### src/rtl/axis_harness_pkg.sv
// Shared defaults and beat type for the stream harness stages.
package axis_harness_pkg;

  localparam int DEF_DATA_W = 16;
  localparam int DEF_CNT_W  = 32;

  typedef struct packed {
    logic                  last;
    logic [DEF_DATA_W-1:0] data;
  } beat_t;

endpackage

### src/rtl/axis_fifo_mem.sv
// FIFO storage: register array, one synchronous write port, asynchronous read port.
module axis_fifo_mem #(
  parameter int W     = 17,
  parameter int DEPTH = 8,
  parameter int AW    = $clog2(DEPTH)
) (
  input  logic          clk,
  input  logic          we,
  input  logic [AW-1:0] waddr,
  input  logic [W-1:0]  wdata,
  input  logic [AW-1:0] raddr,
  output logic [W-1:0]  rdata
);

  logic [W-1:0] mem [DEPTH];

  // Contents are deliberately never reset; level alone decides what is valid.
  always_ff @(posedge clk) begin
    if (we) mem[waddr] <= wdata;
  end

  assign rdata = mem[raddr];

endmodule

### src/rtl/axis_vpi_sink_fifo.sv
// FWFT sink FIFO between the VPI stimulus task and the DUT stream input,
// with beat/packet counters and a sticky upstream-stall flag.
module axis_vpi_sink_fifo
  import axis_harness_pkg::*;
#(
  parameter int DATA_W = DEF_DATA_W,
  parameter int DEPTH  = 8,
  parameter int CNT_W  = DEF_CNT_W
) (
  input  logic                     clk,
  input  logic                     rst,
  input  logic [DATA_W-1:0]        s_tdata,
  input  logic                     s_tvalid,
  input  logic                     s_tlast,
  output logic                     s_tready,
  output logic [DATA_W-1:0]        m_tdata,
  output logic                     m_tvalid,
  output logic                     m_tlast,
  input  logic                     m_tready,
  output logic [$clog2(DEPTH):0]   level,
  output logic [CNT_W-1:0]         beat_cnt,
  output logic [CNT_W-1:0]         pkt_cnt,
  output logic                     overflow
);

  localparam int AW = $clog2(DEPTH);
  localparam int LW = AW + 1;

  logic [AW-1:0] wr_ptr, rd_ptr;
  logic [LW-1:0] level_q;
  logic          push, pop;
  logic [DATA_W:0] rd_word;

  assign s_tready = (level_q != LW'(DEPTH));
  assign m_tvalid = (level_q != '0);
  assign push     = s_tvalid & s_tready;
  assign pop      = m_tvalid & m_tready;
  assign level    = level_q;
  assign m_tdata  = rd_word[DATA_W-1:0];
  assign m_tlast  = rd_word[DATA_W];

  axis_fifo_mem #(
    .W     (DATA_W + 1),
    .DEPTH (DEPTH),
    .AW    (AW)
  ) u_mem (
    .clk   (clk),
    .we    (push),
    .waddr (wr_ptr),
    .wdata ({s_tlast, s_tdata}),
    .raddr (rd_ptr),
    .rdata (rd_word)
  );

  always_ff @(posedge clk) begin
    if (rst) begin
      wr_ptr   <= '0;
      rd_ptr   <= '0;
      level_q  <= '0;
      beat_cnt <= '0;
      pkt_cnt  <= '0;
      overflow <= 1'b0;
    end else begin
      if (push) wr_ptr <= wr_ptr + AW'(1);
      if (pop)  rd_ptr <= rd_ptr + AW'(1);
      case ({push, pop})
        2'b10:   level_q <= level_q + LW'(1);
        2'b01:   level_q <= level_q - LW'(1);
        default: level_q <= level_q;
      endcase
      if (push) begin
        beat_cnt <= beat_cnt + CNT_W'(1);
        if (s_tlast) pkt_cnt <= pkt_cnt + CNT_W'(1);
      end
      if (s_tvalid && !s_tready) overflow <= 1'b1;
    end
  end

endmodule

### config.mk
export PLATFORM = asap7
export DESIGN_NAME = axis_vpi_sink_fifo
export DESIGN_NICKNAME = d
export VERILOG_FILES = /design/src/rtl/axis_harness_pkg.sv /design/src/rtl/axis_fifo_mem.sv /design/src/rtl/axis_vpi_sink_fifo.sv
export SDC_FILE = /design/constraint.sdc
export NUM_CORES = 1
export LEC_CHECK = 0
export BUFFER_PORTS_ARGS = -buffer_cell BUFx2_ASAP7_75t_R
export CAP_MARGIN = 0
export CORE_ASPECT_RATIO = 0.6
export CORE_MARGIN = 1
export CORE_UTILIZATION = 41
export CORNER = TC
export CTS_BUF_LIST = BUFx16f_ASAP7_75t_R
export DETAILED_ROUTE_END_ITERATION = 16
export SLEW_MARGIN = 20
export SYNTH_ARGS = -nofsm -noshare
export SYNTH_HDL_FRONTEND = slang
export SYNTH_HIERARCHICAL = 1
export SYNTH_MINIMUM_KEEP_SIZE = 0
export SYNTH_SLANG_ARGS = --single-unit
### constraint.sdc
# times in ps, capacitances in fF
create_clock -name clk -period 480 [get_ports clk]
set_input_delay 96 -clock clk [delete_from_list [all_inputs] [get_ports clk]]
set_output_delay 96 -clock clk [all_outputs]
set_load 2 [all_outputs]
==> results.txt, run 1 <==
The clock slew at the register clock pins of the worst setup and hold paths is around 18 ps. The path class of the tightest hold or removal check is in -> reg. The worst-case setup margin in the final layout came out at 18.1 ps. The synthesis-stage register bit count came out at 211. Traced cell by cell, the critical path runs through INVx5 -> BUFx10 -> NAND2x1 -> OA211x2 -> OR4x1 -> BUFx2. The startpoint of the most critical setup path is rd_ptr[0]$_SDFFE_PP0P_.

The first-iteration detailed-routing DRC count is 233. The global-route total usage across every layer came out at 0.0800. After synthesis, the cell types taking the most area are DFFHQNx1 42%, NAND2x1 8.1%, OA211x2 5.7%. The number of sinks handled by clock tree synthesis came out at 211. The part of the Yosys area used for sequential elements came out at 0.417. The final worst hold slack is 62.0 ps. Entering global routing, the biggest net connects 44 pins.

Counting tap cells, the placed design contains a total of 1,323 instances. The later pin in the worst-skew pair is clocked with a latency of 68 ps. The via count of the first global-routing pass came to 8,798. The final weighted congestion in routability-driven placement is 0.545. Subtracting the final worst setup slack from the clock period gives 462 ps. M2 is the most crowded layer. The synthesized instance count came out at 1,165. DFFHQNx1 takes more of the synthesized area than any other cell. The cell sitting at the root of the clock tree is a BUFx16f. The final cycle utilization of the critical path is 0.962. The total number of placement rows is 54. The analysis attributes to net switching a power of between 400 and 500 µW. The master of the slowest instance on the critical path is DFFHQNx1. The quantity of I/O buffers inserted on ports is roughly 110. The terminus of the critical flop-to-flop path is u_mem/mem[6][13]$_DFFE_PP_. The area of the multi-input gates is about 72 µm².

STA classifies the critical path startpoint as a flop. The total wirelength of the detailed-routed design is 3.02 mm. The pin slew with the least headroom to its limit came out at 123 ps.

The finished cells cover 158 µm². The setup slack of the worst register-to-register path is 99 ps. The number of pins with negative max-slew slack in the final report came to 0. The post-route total power is 1.57 mW. The launching point of the worst reg2reg path is level[2]$_SDFFE_PP0P_.

The total power density per cell area is 9940 nW/µm². The maximum operating frequency came out at 2.16 GHz. The total vias in the final route is roughly 10,000. The number of nets in the final layout is 1,252.

Counting every net in the synthesized netlist gives 1,187. The critical path ends at m_tdata[11]. For the worst setup path, the data arrival time is 366 ps. Summed over all cells, the static leakage comes to 145 nW. The number of search-and-repair iterations in the first detailed-routing pass is 4. The die extent in x is about 26 µm. The worst slew margin relative to its limit came out at 0.616. The clock tree from TritonCTS is built. Broken down by cell family, the worst path's largest delay share belongs to buffers and inverters. The flow ran to the end, and the final reports show no timing, DRC or antenna violations. The type of the worst setup path is reg -> out. 109 I/O pins were placed. The number of fillers in the final layout is 1,791. The clock group share of total power is 0.255. In this run the deepest clock path goes through 3 buffers. Setup violations remaining at the end of the flow were counted as 0.

The Yosys warning count is 33. The sum of overflow across all layers after global routing is 0. The category of the worst setup path capture point is an output port. The share of cells above drive strength 1 came out at 0.297. The depth of the CTS H-tree is 1. The hold buffer count at cts is 0. The global routing M3 resource utilization came out at 0.139. The worst slack at placement came out at roughly 67 ps. The internal power is 1.10 mW.

In this run the number of cells on the critical path is 6. The number of cells on the worst reg-to-reg path is 8. In the global route stage, M4 resource usage came out at 0.0270. The count of buffer and inverter cells on the critical path is 3.

The share of total power in combinational logic is 0.270. The count of inserted antenna diode cells is 0. The number of antenna-violating nets in the routed design is 0.

The initial core utilization is 0.414. The area enclosed by the die boundary is 442 µm². After detailed placement, the total cell area comes to 153 µm². The peak per-stage delay on the critical path is 66 ps. The switching fraction of total power came out at 0.300. The detailed-route DRC error count is 0. The synthesis-to-finish area growth came out at 7.03%. The global-route track usage on M2 is 0.210.

The first-pass GRT wire length came out at about 4.6 mm. The standard cell core area came out at between 300 and 400 µm². The HPWL reported at the end of detailed placement is roughly 2 mm.

Using the TritonRoute via totals, the vias-per-cell ratio works out to approximately 7.5. The mean cell area of the mapped netlist is 0.127 µm². The synthesized area is 148 µm². Clock skew on the completed layout was measured at 6.58 ps.

The count of cell types in the netlist is 38. The maximum net fanout on the critical path came out at 43. The hold violation total from the final report is 0. The height of the die came out at 16.7 µm. Setup total negative slack on the finished layout was measured at 0 ps. The number of maximum-capacitance constraint violations is 0. After detailed routing, the average wire length per cell comes to 2.25 µm. Setup repair after global routing left no endpoint under its margin. The number of buffers added by the clock tree synthesis step is 13.

The final core utilization is 0.443. The largest voltage drop on the vdd net is 2.98 mV. After the flow finishes, the layout carries non-filler instances totaling about 1,300.

The share of total power dissipated in sequential elements is 0.475. The area taken by flip-flops and latches came out at 61.5 µm². The share of synthesized area in the top cell type comes to 0.417. The required time at the endpoint of the critical path is 384 ps.
-- worst register-to-register path, stage by stage (launching register included) --
cell      delay [ps]
DFFHQNx1          76
AND3x2            41
AO21x1            44
INVx2             37
INVx2             16
OR4x1             38
BUFx3             54
NAND2x1           35
OA21x2            25
-- cells by family after synthesis --
group | after synthesis | synth area share
AOI/OAI and AO/OA | 250 | 0.177
buffers and inverters | 231 | 0.0980
adders and majority gates | 1 | 0.00138
and+or+nand+nor | 443 | 0.275
xor gates and xnor gates | 29 | 0.0317
DFF | 211 | 0.417
-- power groups by stage --
stage	clock, mW	sequential, mW	combinational, mW
floorplan	0	0.754	0.372
global placement	0	0.763	0.425
detailed placement	0	0.762	0.427
CTS	0.407	0.746	0.429
global route	0.422	0.750	0.448
finish	0.401	0.745	0.424
-- cells in the mapped netlist --
cell	n
OR4x1	52
AND5x1	1
NOR2x2	2
AO21x1	93
AND3x2	7
AND2x4	2
BUFx6f	17
OR4x2	3
DFFHQNx1	211
AOI211x1	1
BUFx12f	1
XNOR2x1	2
AO211x2	2
OR5x1	12
AND2x2	28
AOI21x1	3
OA21x2	54
AO31x2	1
OR3x2	1
NAND2x1	136
AND3x1	39
NAND3x1	1
AND4x1	4
NOR3x1	1
OA211x2	72
BUFx4f	11
FAx1	1
AOI221x1	1
INVx1	154
XNOR2x2	27
INVx2	4
OR3x1	43
INVx3	1
BUFx3	18
OAI21x1	23
BUFx2	25
OR2x2	18
NOR2x1	93
-- cells in the final DEF (no fill, tap or decap), types with 27 or more instances in the layout --
cell | Yosys | layout
NOR2x1 | 93 | 93
OR3x1 | 43 | 43
AND2x2 | 28 | 28
AND3x1 | 39 | 39
INVx1 | 154 | 152
DFFHQNx1 | 211 | 211
OR4x1 | 52 | 52
OA21x2 | 54 | 54
NAND2x1 | 136 | 136
OA211x2 | 72 | 72
BUFx2 | 25 | 108
AO21x1 | 93 | 93
XNOR2x2 | 27 | 27
-- worst min-delay path by stage --
stage / end / startpoint / cells after the start
floorplan: u_mem/mem[4][0]$_DFFE_PP_ / u_mem/mem[4][0]$_DFFE_PP_ / 2
global placement: u_mem/mem[4][13]$_DFFE_PP_ / u_mem/mem[4][13]$_DFFE_PP_ / 2
detailed placement: u_mem/mem[6][9]$_DFFE_PP_ / u_mem/mem[6][9]$_DFFE_PP_ / 2
CTS: u_mem/mem[5][6]$_DFFE_PP_ / s_tdata[6] / 2
global route: u_mem/mem[3][10]$_DFFE_PP_ / s_tdata[10] / 2
finish: u_mem/mem[0][5]$_DFFE_PP_ / s_tdata[5] / 2
-- cell type report --
cell class / instances / share of cell area
Multi-Input combinational cell: 723 / 0.453
Sequential cell: 211 / 0.390
Timing Repair Buffer: 122 / 0.0591
Inverter: 159 / 0.0450
Clock buffer: 14 / 0.0284
Tap cell: 108 / 0.0199
Clock inverter: 7 / 0.00480
-- per-layer routing --
| metal | wire length [µm] | share of wire | vias up |
|---|---|---|---|
| M7 | 0 | 0 | - |
| M1 | - | - | 3969 |
| M2 | 1400 | 0.46 | 5464 |
| M4 | 243 | 0.080 | 123 |
| M5 | 110 | 0.036 | 0 |
| M3 | 1270 | 0.42 | 463 |
| M6 | 0 | 0 | 0 |
-- timing repair --
| action | in CTS | in global routing |
|---|---|---|
| setup buffers | 0 | 0 |
| endpoints found under the setup margin | 0 | 3 |
| gates resized for setup | 0 | 1 |
-- sequential cells by signal (all words and copies together) (netlist names) --
name and cells:
beat_cnt 32, level 4, overflow 1, pkt_cnt 32
rd_ptr 3, u_mem/mem 136, wr_ptr 3
(Power assumes the default switching activity.)
==> run 2: changes to the inputs <==
--- a/config.mk
+++ b/config.mk
@@ -7,12 +7,16 @@
 export LEC_CHECK = 0
 export BUFFER_PORTS_ARGS = -buffer_cell BUFx2_ASAP7_75t_R
 export CAP_MARGIN = 0
+export CELL_PAD_IN_SITES_DETAIL_PLACEMENT = 1
+export CELL_PAD_IN_SITES_GLOBAL_PLACEMENT = 1
 export CORE_ASPECT_RATIO = 0.6
 export CORE_MARGIN = 1
 export CORE_UTILIZATION = 41
 export CORNER = TC
 export CTS_BUF_LIST = BUFx16f_ASAP7_75t_R
+export CTS_CLUSTER_SIZE = 28
 export DETAILED_ROUTE_END_ITERATION = 16
+export PLACE_DENSITY_LB_ADDON = 0.1
 export SLEW_MARGIN = 20
 export SYNTH_ARGS = -nofsm -noshare
 export SYNTH_HDL_FRONTEND = slang
==> constraint.sdc (replaced) <==
# times in ps, capacitances in fF
create_clock -name clk -period 480 [get_ports clk]
set_input_delay 96 -clock clk [delete_from_list [all_inputs] [get_ports clk]]
set_output_delay 96 -clock clk [all_outputs]
set_load 1 [all_outputs]
==> run 2 against run 1 <==
First-iteration DRC count shrank 16%. Clock power shrank 2%. Combinational power shrank 2%. Total power shrank 1.1%. Highest routed layer unchanged. Non-clock buffer count grew 3. Critical path type unchanged. Utilization is essentially flat. Worst hold slack gained 1.1 ps. Fmax shrank 0.19%. Design area is essentially flat. Clock skew grew 0.16 ps. Critical path depth is the same. Count of clock-buffer cells in the layout is the same.
==> results.txt, run 2 (synthesis results as in run 1) <==
The die extent in x was 26.5 µm (unchanged). Result of the run: finished, final reports clean (unchanged). The final sum of negative setup slack came out at 0 ps (unchanged). The wire length per cell after detailed routing was 2.39 µm (was 2.25 µm). The synthesis-to-finish area growth is 7.05% (was 7.03%).

The number of maximum-capacitance constraint violations is 0 (unchanged). The area enclosed by the die boundary is 442 µm² (unchanged). The number of sinks handled by clock tree synthesis came out at 211 (unchanged). The total wirelength of the detailed-routed design is 3.22 mm (was 3.02 mm). The via count of the first global-routing pass is 9,190 (was 8,798). The global-route total usage across every layer is 0.0862 (was 0.0800).

The cell chosen for the clock root is BUFx16f (unchanged). The maximum net fanout on the critical path came out at 40 (was 43). The detail-routed via count per cell came out at 7.33 (was 7.45). The clock skew came out at 6.74 ps (was 6.58 ps). The most common cell after layout, fill and taps aside is DFFHQNx1 (unchanged). The total vias in the final route is 9,869 (was 10,000). The HPWL reported at the end of detailed placement is 2.21 mm (was 2.01 mm). The quantity of I/O buffers inserted on ports came out at 108 (unchanged). The share of cells above drive strength 1 came out at 0.297 (about the same). The type of the worst setup path was reg -> out (unchanged). The register with the most flip-flops is u_mem/mem (unchanged). The master of the slowest instance on the critical path is DFFHQNx1 (unchanged). The setup slack of the worst register-to-register path is 102 ps (was 99 ps). The terminus of the critical flop-to-flop path is u_mem/mem[5][2]$_DFFE_PP_ (was u_mem/mem[6][13]$_DFFE_PP_).

The maximum operating frequency is 2.16 GHz (about the same). Crit-path cells: INVx5 -> BUFx10 -> NAND2x1 -> OA211x2 -> OR4x1 -> BUFx2 (unchanged). The final weighted congestion in routability-driven placement is 0.559 (was 0.545).

The number of buffers on the longest clock path is 3 (unchanged). The hold buffer count at cts is 0 (unchanged). The final critical-path required period is 463 ps (was 462 ps).

The startpoint type of the worst setup path is a flop (unchanged). The clock slew at the register clock pins of the worst setup and hold paths came out at 17 ps (was 18 ps). The sum of overflow across all layers after global routing is 0 (unchanged). The detailed-route DRC error count is 0 (unchanged). The total power density per cell area came out at 9830 nW/µm² (was 9940 nW/µm²). The category of the worst setup path capture point is an output port (unchanged). The number of I/O pins was 109 (unchanged). The clock tree from TritonCTS was built (unchanged). The initial core utilization is 0.414 (unchanged).

The hold path startpoint is s_tdata[5] (unchanged). The post-route total power came out at 1.55 mW (was 1.57 mW). Leading registers by flop count: u_mem/mem (136), beat_cnt (32), pkt_cnt (32) (unchanged). The launching point of the worst reg2reg path is level[2]$_SDFFE_PP0P_ (unchanged). Leading cell types in the layout, fill and taps excluded: 211 x DFFHQNx1, 154 x INVx1, 136 x NAND2x1 (was 211 x DFFHQNx1, 152 x INVx1, 136 x NAND2x1). The worst-case setup margin in the final layout is 17.2 ps (was 18.1 ps). The path class of the lowest-slack min-delay path is in -> reg (unchanged). The height of the die was 16.7 µm (unchanged). The largest voltage drop on the vdd net came out at 2.73 mV (was 2.98 mV).

The number of fillers in the final layout came out at 2,291 (was 1,791). The clock latency of the later-clocked register in the worst-skew pair is 67 ps (was 68 ps). Unrepaired setup endpoints after global routing: false (unchanged). The number of flip-flops in the largest register is 136 (unchanged). The standard cell core area is 357 µm² (unchanged). The hold violation total from the final report came out at 0 (unchanged). The final design area excluding fillers is 158 µm² (about the same). The count of inserted antenna diode cells came out at 0 (unchanged). The worst slack at placement is 79.1 ps (was 67.5 ps).

The number of cells on the worst reg-to-reg path was 8 (unchanged). The arrival time at the worst endpoint is 367 ps (was 366 ps). The number of pins with negative max-slew slack in the final report came out at 0 (unchanged). The number of search-and-repair iterations in the first detailed-routing pass is 4 (unchanged).

The pin slew with the least headroom to its limit came out at 127 ps (was 123 ps). The leakage component of the power was 145 nW (about the same). The peak per-stage delay on the critical path came out at 66 ps (about the same). The worst slew margin relative to its limit came to 0.603 (was 0.616). The area taken by flip-flops and latches is 61.5 µm² (unchanged). The startpoint of the most critical setup path is rd_ptr[0]$_SDFFE_PP0P_ (unchanged). The area of the multi-input gates is 71.6 µm² (unchanged).

The first-pass GRT wire length came out at 4.93 mm (was 4.63 mm). The final setup violation count is 0 (unchanged). The first-iteration detailed-routing DRC count was 196 (was 233).

The total number of placement rows came out at 54 (unchanged). The largest net degree at the start of global routing is 41 (was 44). The post-placement cell area came out at 153 µm² (about the same). The number of antenna-violating nets in the routed design is 0 (unchanged). The number of nets in the final layout was 1,255 (was 1,252).

The worst-case hold path end point is u_mem/mem[0][5]$_DFFE_PP_ (unchanged). The worst hold path stage count is 2 (unchanged). The depth of the CTS H-tree came out at 1 (unchanged). The required time at the endpoint of the critical path came out at 384 ps (about the same). The final cycle utilization of the critical path was 0.964 (was 0.962).

The number of buffers added by the clock tree synthesis step is 13 (unchanged).
==> run 2: critical path: cells and delay by family (launching register included) <==
family          cells  cell delay (ps)
simple gates        2               57
flops               1               66
buf+inv             3              111
compound gates      1               40
==> run 2: worst max-delay path by stage <==
stage | endpoint | slack [ps] | cells after the start
2_1_floorplan | u_mem/mem[2][13]$_DFFE_PP_ | 138 | 10
3_3_place_gp | u_mem/mem[3][5]$_DFFE_PP_ | 87 | 9
3_5_place_dp | u_mem/mem[5][0]$_DFFE_PP_ | 79 | 9
4_1_cts | m_tdata[3] | 15 | 6
5_1_grt | m_tdata[4] | 3 | 6
6_report | m_tdata[4] | 17 | 6
==> run 2: metal layers <==
metal | routed length (µm) | up-vias | share of wire | global-route usage
M7 | 0 | - | 0 | 0
M6 | 0 | 0 | 0 | 0
M5 | 98 | 0 | 0.030 | 0.0164
M4 | 204 | 109 | 0.063 | 0.0285
M3 | 1330 | 310 | 0.41 | 0.146
M2 | 1590 | 5475 | 0.49 | 0.233
M1 | - | 3975 | - | -
==> run 2: through the flow <==
stage / hold WS [ps] / util / cells
5_1_grt: 59.8 / 0.443 / 1347
2_1_floorplan: 63.9 / - / 1165
4_1_cts: 58.8 / 0.443 / 1347
3_3_place_gp: 65.6 / 0.429 / 1326
3_5_place_dp: 65.4 / 0.429 / 1326
6_report: 63.1 / 0.443 / 1347
==> run 2: what timing repair did <==
| action | 4_1_cts | 5_1_grt |
|---|---|---|
| resized for setup | 0 | 1 |
| setup endpoints to repair | 0 | 2 |
| setup buffers | 0 | 0 |
| endpoints found under the hold margin | 0 | 0 |
==> run 2: cell type report <==
class / count / share of cell area
clock buffer: 14 / 0.0284
sequential: 211 / 0.390
multi-input combinational: 723 / 0.453
tap: 108 / 0.0199
inverter: 159 / 0.0450
timing repair buffer: 125 / 0.0615
clock inverter: 7 / 0.00249
==> run 2: power by group <==
group	switching (mW)	internal [mW]
clock network	0.186	0.206
logic	0.197	0.218
registers	0.0728	0.673
==> run 3: changes to the inputs <==
--- a/config.mk
+++ b/config.mk
@@ -7,8 +7,8 @@
 export LEC_CHECK = 0
 export BUFFER_PORTS_ARGS = -buffer_cell BUFx2_ASAP7_75t_R
 export CAP_MARGIN = 0
-export CELL_PAD_IN_SITES_DETAIL_PLACEMENT = 1
-export CELL_PAD_IN_SITES_GLOBAL_PLACEMENT = 1
+export CELL_PAD_IN_SITES_DETAIL_PLACEMENT = 0
+export CELL_PAD_IN_SITES_GLOBAL_PLACEMENT = 2
 export CORE_ASPECT_RATIO = 0.6
 export CORE_MARGIN = 1
 export CORE_UTILIZATION = 41
==> run 3 against run 2 <==
Via count grew 0.19%. Fmax grew 2.7%. Sequential share of layout area grew 0.16 points. Die area is the same. Critical path depth is the same. Cell count shrank 0.22%. Design area shrank 0.42%. Non-clock buffer count shrank 1. Global-route usage shrank 0.32 points. Worst setup slack gained 12 ps. Worst hold slack gained 0.52 ps. Register-to-register slack lost 7 ps. Critical path type unchanged. Largest cell class unchanged.
==> results.txt, run 3 (synthesis results as in run 1) <==
The number of sinks handled by clock tree synthesis came out at 211 (unchanged). The path class of the lowest-slack min-delay path is in -> reg (unchanged). The area enclosed by the die boundary is 442 µm² (unchanged). The master of the slowest instance on the critical path is DFFHQNx1 (unchanged). The critical path depth is 6 (unchanged). The depth of the CTS H-tree came out at 1 (unchanged).

The pin slew with the least headroom to its limit is 126 ps (was 127 ps). The peak per-stage delay on the critical path came out at 63 ps (was 66 ps). The clock latency of the later-clocked register in the worst-skew pair is 66 ps (was 67 ps). The hold buffer count at cts is 0 (unchanged). Unrepaired setup endpoints after global routing: false (unchanged). The routed length on M2 is 1.58 mm (was 1.59 mm). The first-iteration detailed-routing DRC count came to 229 (was 196). The type of the worst setup path was reg -> out (unchanged). The worst hold path stage count is 2 (unchanged). The share of cells above drive strength 1 was 0.294 (was 0.297). The detailed-route DRC error count came out at 0 (unchanged).

The clock skew came to 5.78 ps (was 6.74 ps). The largest voltage drop on the vdd net is 3.05 mV (was 2.73 mV). The register with the most flip-flops is u_mem/mem (unchanged).

The leakage component of the power is 144 nW (was 145 nW). Leading registers by flop count: u_mem/mem (136), beat_cnt (32), pkt_cnt (32) (unchanged). The startpoint of the most critical setup path is rd_ptr[0]$_SDFFE_PP0P_ (unchanged). The clock slew at the register clock pins of the worst setup and hold paths came out at 17 ps (about the same).

Leading cell types in the layout, fill and taps excluded: 211 x DFFHQNx1, 155 x INVx1, 136 x NAND2x1 (was 211 x DFFHQNx1, 154 x INVx1, 136 x NAND2x1). The number of I/O pins came out at 109 (unchanged). The clock tree from TritonCTS is built (unchanged). The count of inserted antenna diode cells came to 0 (unchanged). The setup slack of the worst register-to-register path is 95 ps (was 102 ps).

The worst slew margin relative to its limit came out at 0.606 (was 0.603). The sum of overflow across all layers after global routing is 0 (unchanged). The final cycle utilization of the critical path is 0.938 (was 0.964). Result of the run: finished, final reports clean (unchanged).

The total vias in the final route came out at 9,888 (was 9,869). The number of cells on the worst reg-to-reg path came out at 8 (unchanged). The category of the worst setup path capture point is an output port (unchanged). The quantity of I/O buffers inserted on ports is 108 (unchanged). The number of fillers in the final layout came to 1,853 (was 2,291).

The final weighted congestion in routability-driven placement came out at 0.544 (was 0.559). The initial core utilization is 0.414 (unchanged). The most common cell after layout, fill and taps aside is DFFHQNx1 (unchanged). The number of pins with negative max-slew slack in the final report is 0 (unchanged).

The hold violation total from the final report came out at 0 (unchanged). The maximum net fanout on the critical path is 32 (was 40). The standard cell core area is 357 µm² (unchanged).

The wire length per cell after detailed routing came out at 2.32 µm (was 2.39 µm). The number of non-filler instances in the completed layout is 1,344 (was 1,347). The number of buffers on the longest clock path came out at 3 (unchanged). The total wirelength of the detailed-routed design was 3.12 mm (was 3.22 mm). The total power density per cell area is 9740 nW/µm² (was 9830 nW/µm²).

The final sum of negative setup slack is 0 ps (unchanged). The most used routing layer in global routing is M2 (unchanged). The number of search-and-repair iterations in the first detailed-routing pass came to 5 (was 4). The largest net degree at the start of global routing is 35 (was 41).

The number of antenna-violating nets in the routed design came to 0 (unchanged). The number of flip-flops in the largest register came to 136 (unchanged). The total number of placement rows came out at 54 (unchanged). The maximum operating frequency came out at 2.22 GHz (was 2.16 GHz).

The required time at the endpoint of the critical path was 384 ps (about the same). The die extent in x was 26.5 µm (unchanged). The post-CTS repair timing setup buffer count came out at 0 (unchanged).

The number of placed instances, taps included came out at 1,325 (was 1,326). The detail-routed via count per cell came out at 7.36 (was 7.33). The arrival time at the worst endpoint came out at 354 ps (was 367 ps). The post-cts sizing count is 0 (unchanged).

The global-route total usage across every layer is 0.0831 (was 0.0862). The startpoint type of the worst setup path is a flop (unchanged). The number of buffers added by the clock tree synthesis step is 13 (unchanged). The global-route track usage on M2 was 0.232 (was 0.233).

Crit-path cells: INVx4 -> BUFx3 -> NAND2x1 -> OA211x2 -> OR4x1 -> BUFx2 (was INVx5 -> BUFx10 -> NAND2x1 -> OA211x2 -> OR4x1 -> BUFx2). The cell chosen for the clock root is BUFx16f (unchanged). The M4 usage in global routing came out at 0.0274 (was 0.0285). The area of the multi-input gates came out at 71.6 µm² (unchanged). The routed length on M3 came out at 1.24 mm (was 1.33 mm). The height of the die was 16.7 µm (unchanged).

The final core utilization is 0.441 (was 0.443). The terminus of the critical flop-to-flop path is u_mem/mem[4][3]$_DFFE_PP_ (was u_mem/mem[5][2]$_DFFE_PP_). The launching point of the worst reg2reg path is level[2]$_SDFFE_PP0P_ (unchanged). The via count of the first global-routing pass came to 8,676 (was 9,190). The number of maximum-capacitance constraint violations came out at 0 (unchanged).

The final critical-path required period came out at 450 ps (was 463 ps). The capture point of the worst path is m_tdata[12] (was m_tdata[4]). The first-pass GRT wire length is 4.74 mm (was 4.93 mm).

The count of buffer and inverter cells on the critical path is 3 (unchanged). The number of nets in the final layout is 1,254 (was 1,255). The detailed-routed wire length on M4 was 212 µm (was 204 µm). The cell family with the largest share of critical-path delay is buffers and inverters (unchanged). The global routing M3 resource utilization came out at 0.136 (was 0.146). The synthesis-to-finish area growth was 6.60% (was 7.05%).

The final setup violation count came out at 0 (unchanged). The HPWL reported at the end of detailed placement is 2.10 mm (was 2.21 mm). The area taken by flip-flops and latches came out at 61.5 µm² (unchanged).
## run 3: area by class of cell
type	count	share of cell area
well taps	108	0.0200
repair buffers	124	0.0601
inverters	159	0.0451
flip-flops and latches	211	0.391
clock inverters	6	0.00213
multi-input cells	723	0.455
clock buffers	13	0.0265
## run 3: routing by layer
layer	share of wire	vias up
M7	0	-
M6	0	0
M5	0.029	0
M4	0.068	112
M3	0.40	385
M2	0.51	5419
M1	-	3972
## run 3: how the worst min path moves through the flow
stage                                           from                         end  slack, ps
after CTS                                 s_tdata[4]   u_mem/mem[0][4]$_DFFE_PP_         61
after detailed placement  u_mem/mem[4][11]$_DFFE_PP_  u_mem/mem[4][11]$_DFFE_PP_         65
final                                     s_tdata[0]   u_mem/mem[0][0]$_DFFE_PP_         64
after floorplan            u_mem/mem[4][0]$_DFFE_PP_   u_mem/mem[4][0]$_DFFE_PP_         64
after global placement     u_mem/mem[6][8]$_DFFE_PP_   u_mem/mem[6][8]$_DFFE_PP_         66
after global routing                      s_tdata[1]   u_mem/mem[1][1]$_DFFE_PP_         60
## run 3: per-stage QoR
step	power [mW]	instance area (µm²)	hold slack, ps	worst slack, ps
floorplan	1.11	148	63.9	138
global placement	1.18	153	65.9	69.1
detailed placement	1.18	153	65.2	64.1
CTS	1.55	157	61.2	23.0
global route	1.58	157	59.9	12.2
finish	1.53	157	63.6	29.5
## run 3: worst register-to-register path, stage by stage (launching register included)
cell      delay, ps
DFFHQNx1         77
AND3x2           42
AO21x1           45
INVx2            38
INVx2            17
OR4x1            38
BUFx3            51
NAND2x1          38
OA21x2           25
## run 3: power by group
group	total (mW)	leakage [nW]	internal [mW]	switching, mW
clock	0.373	6.93	0.192	0.181
combinational	0.414	90.0	0.217	0.197
sequential	0.745	47.1	0.674	0.0716
total	1.53	144	1.08	0.450
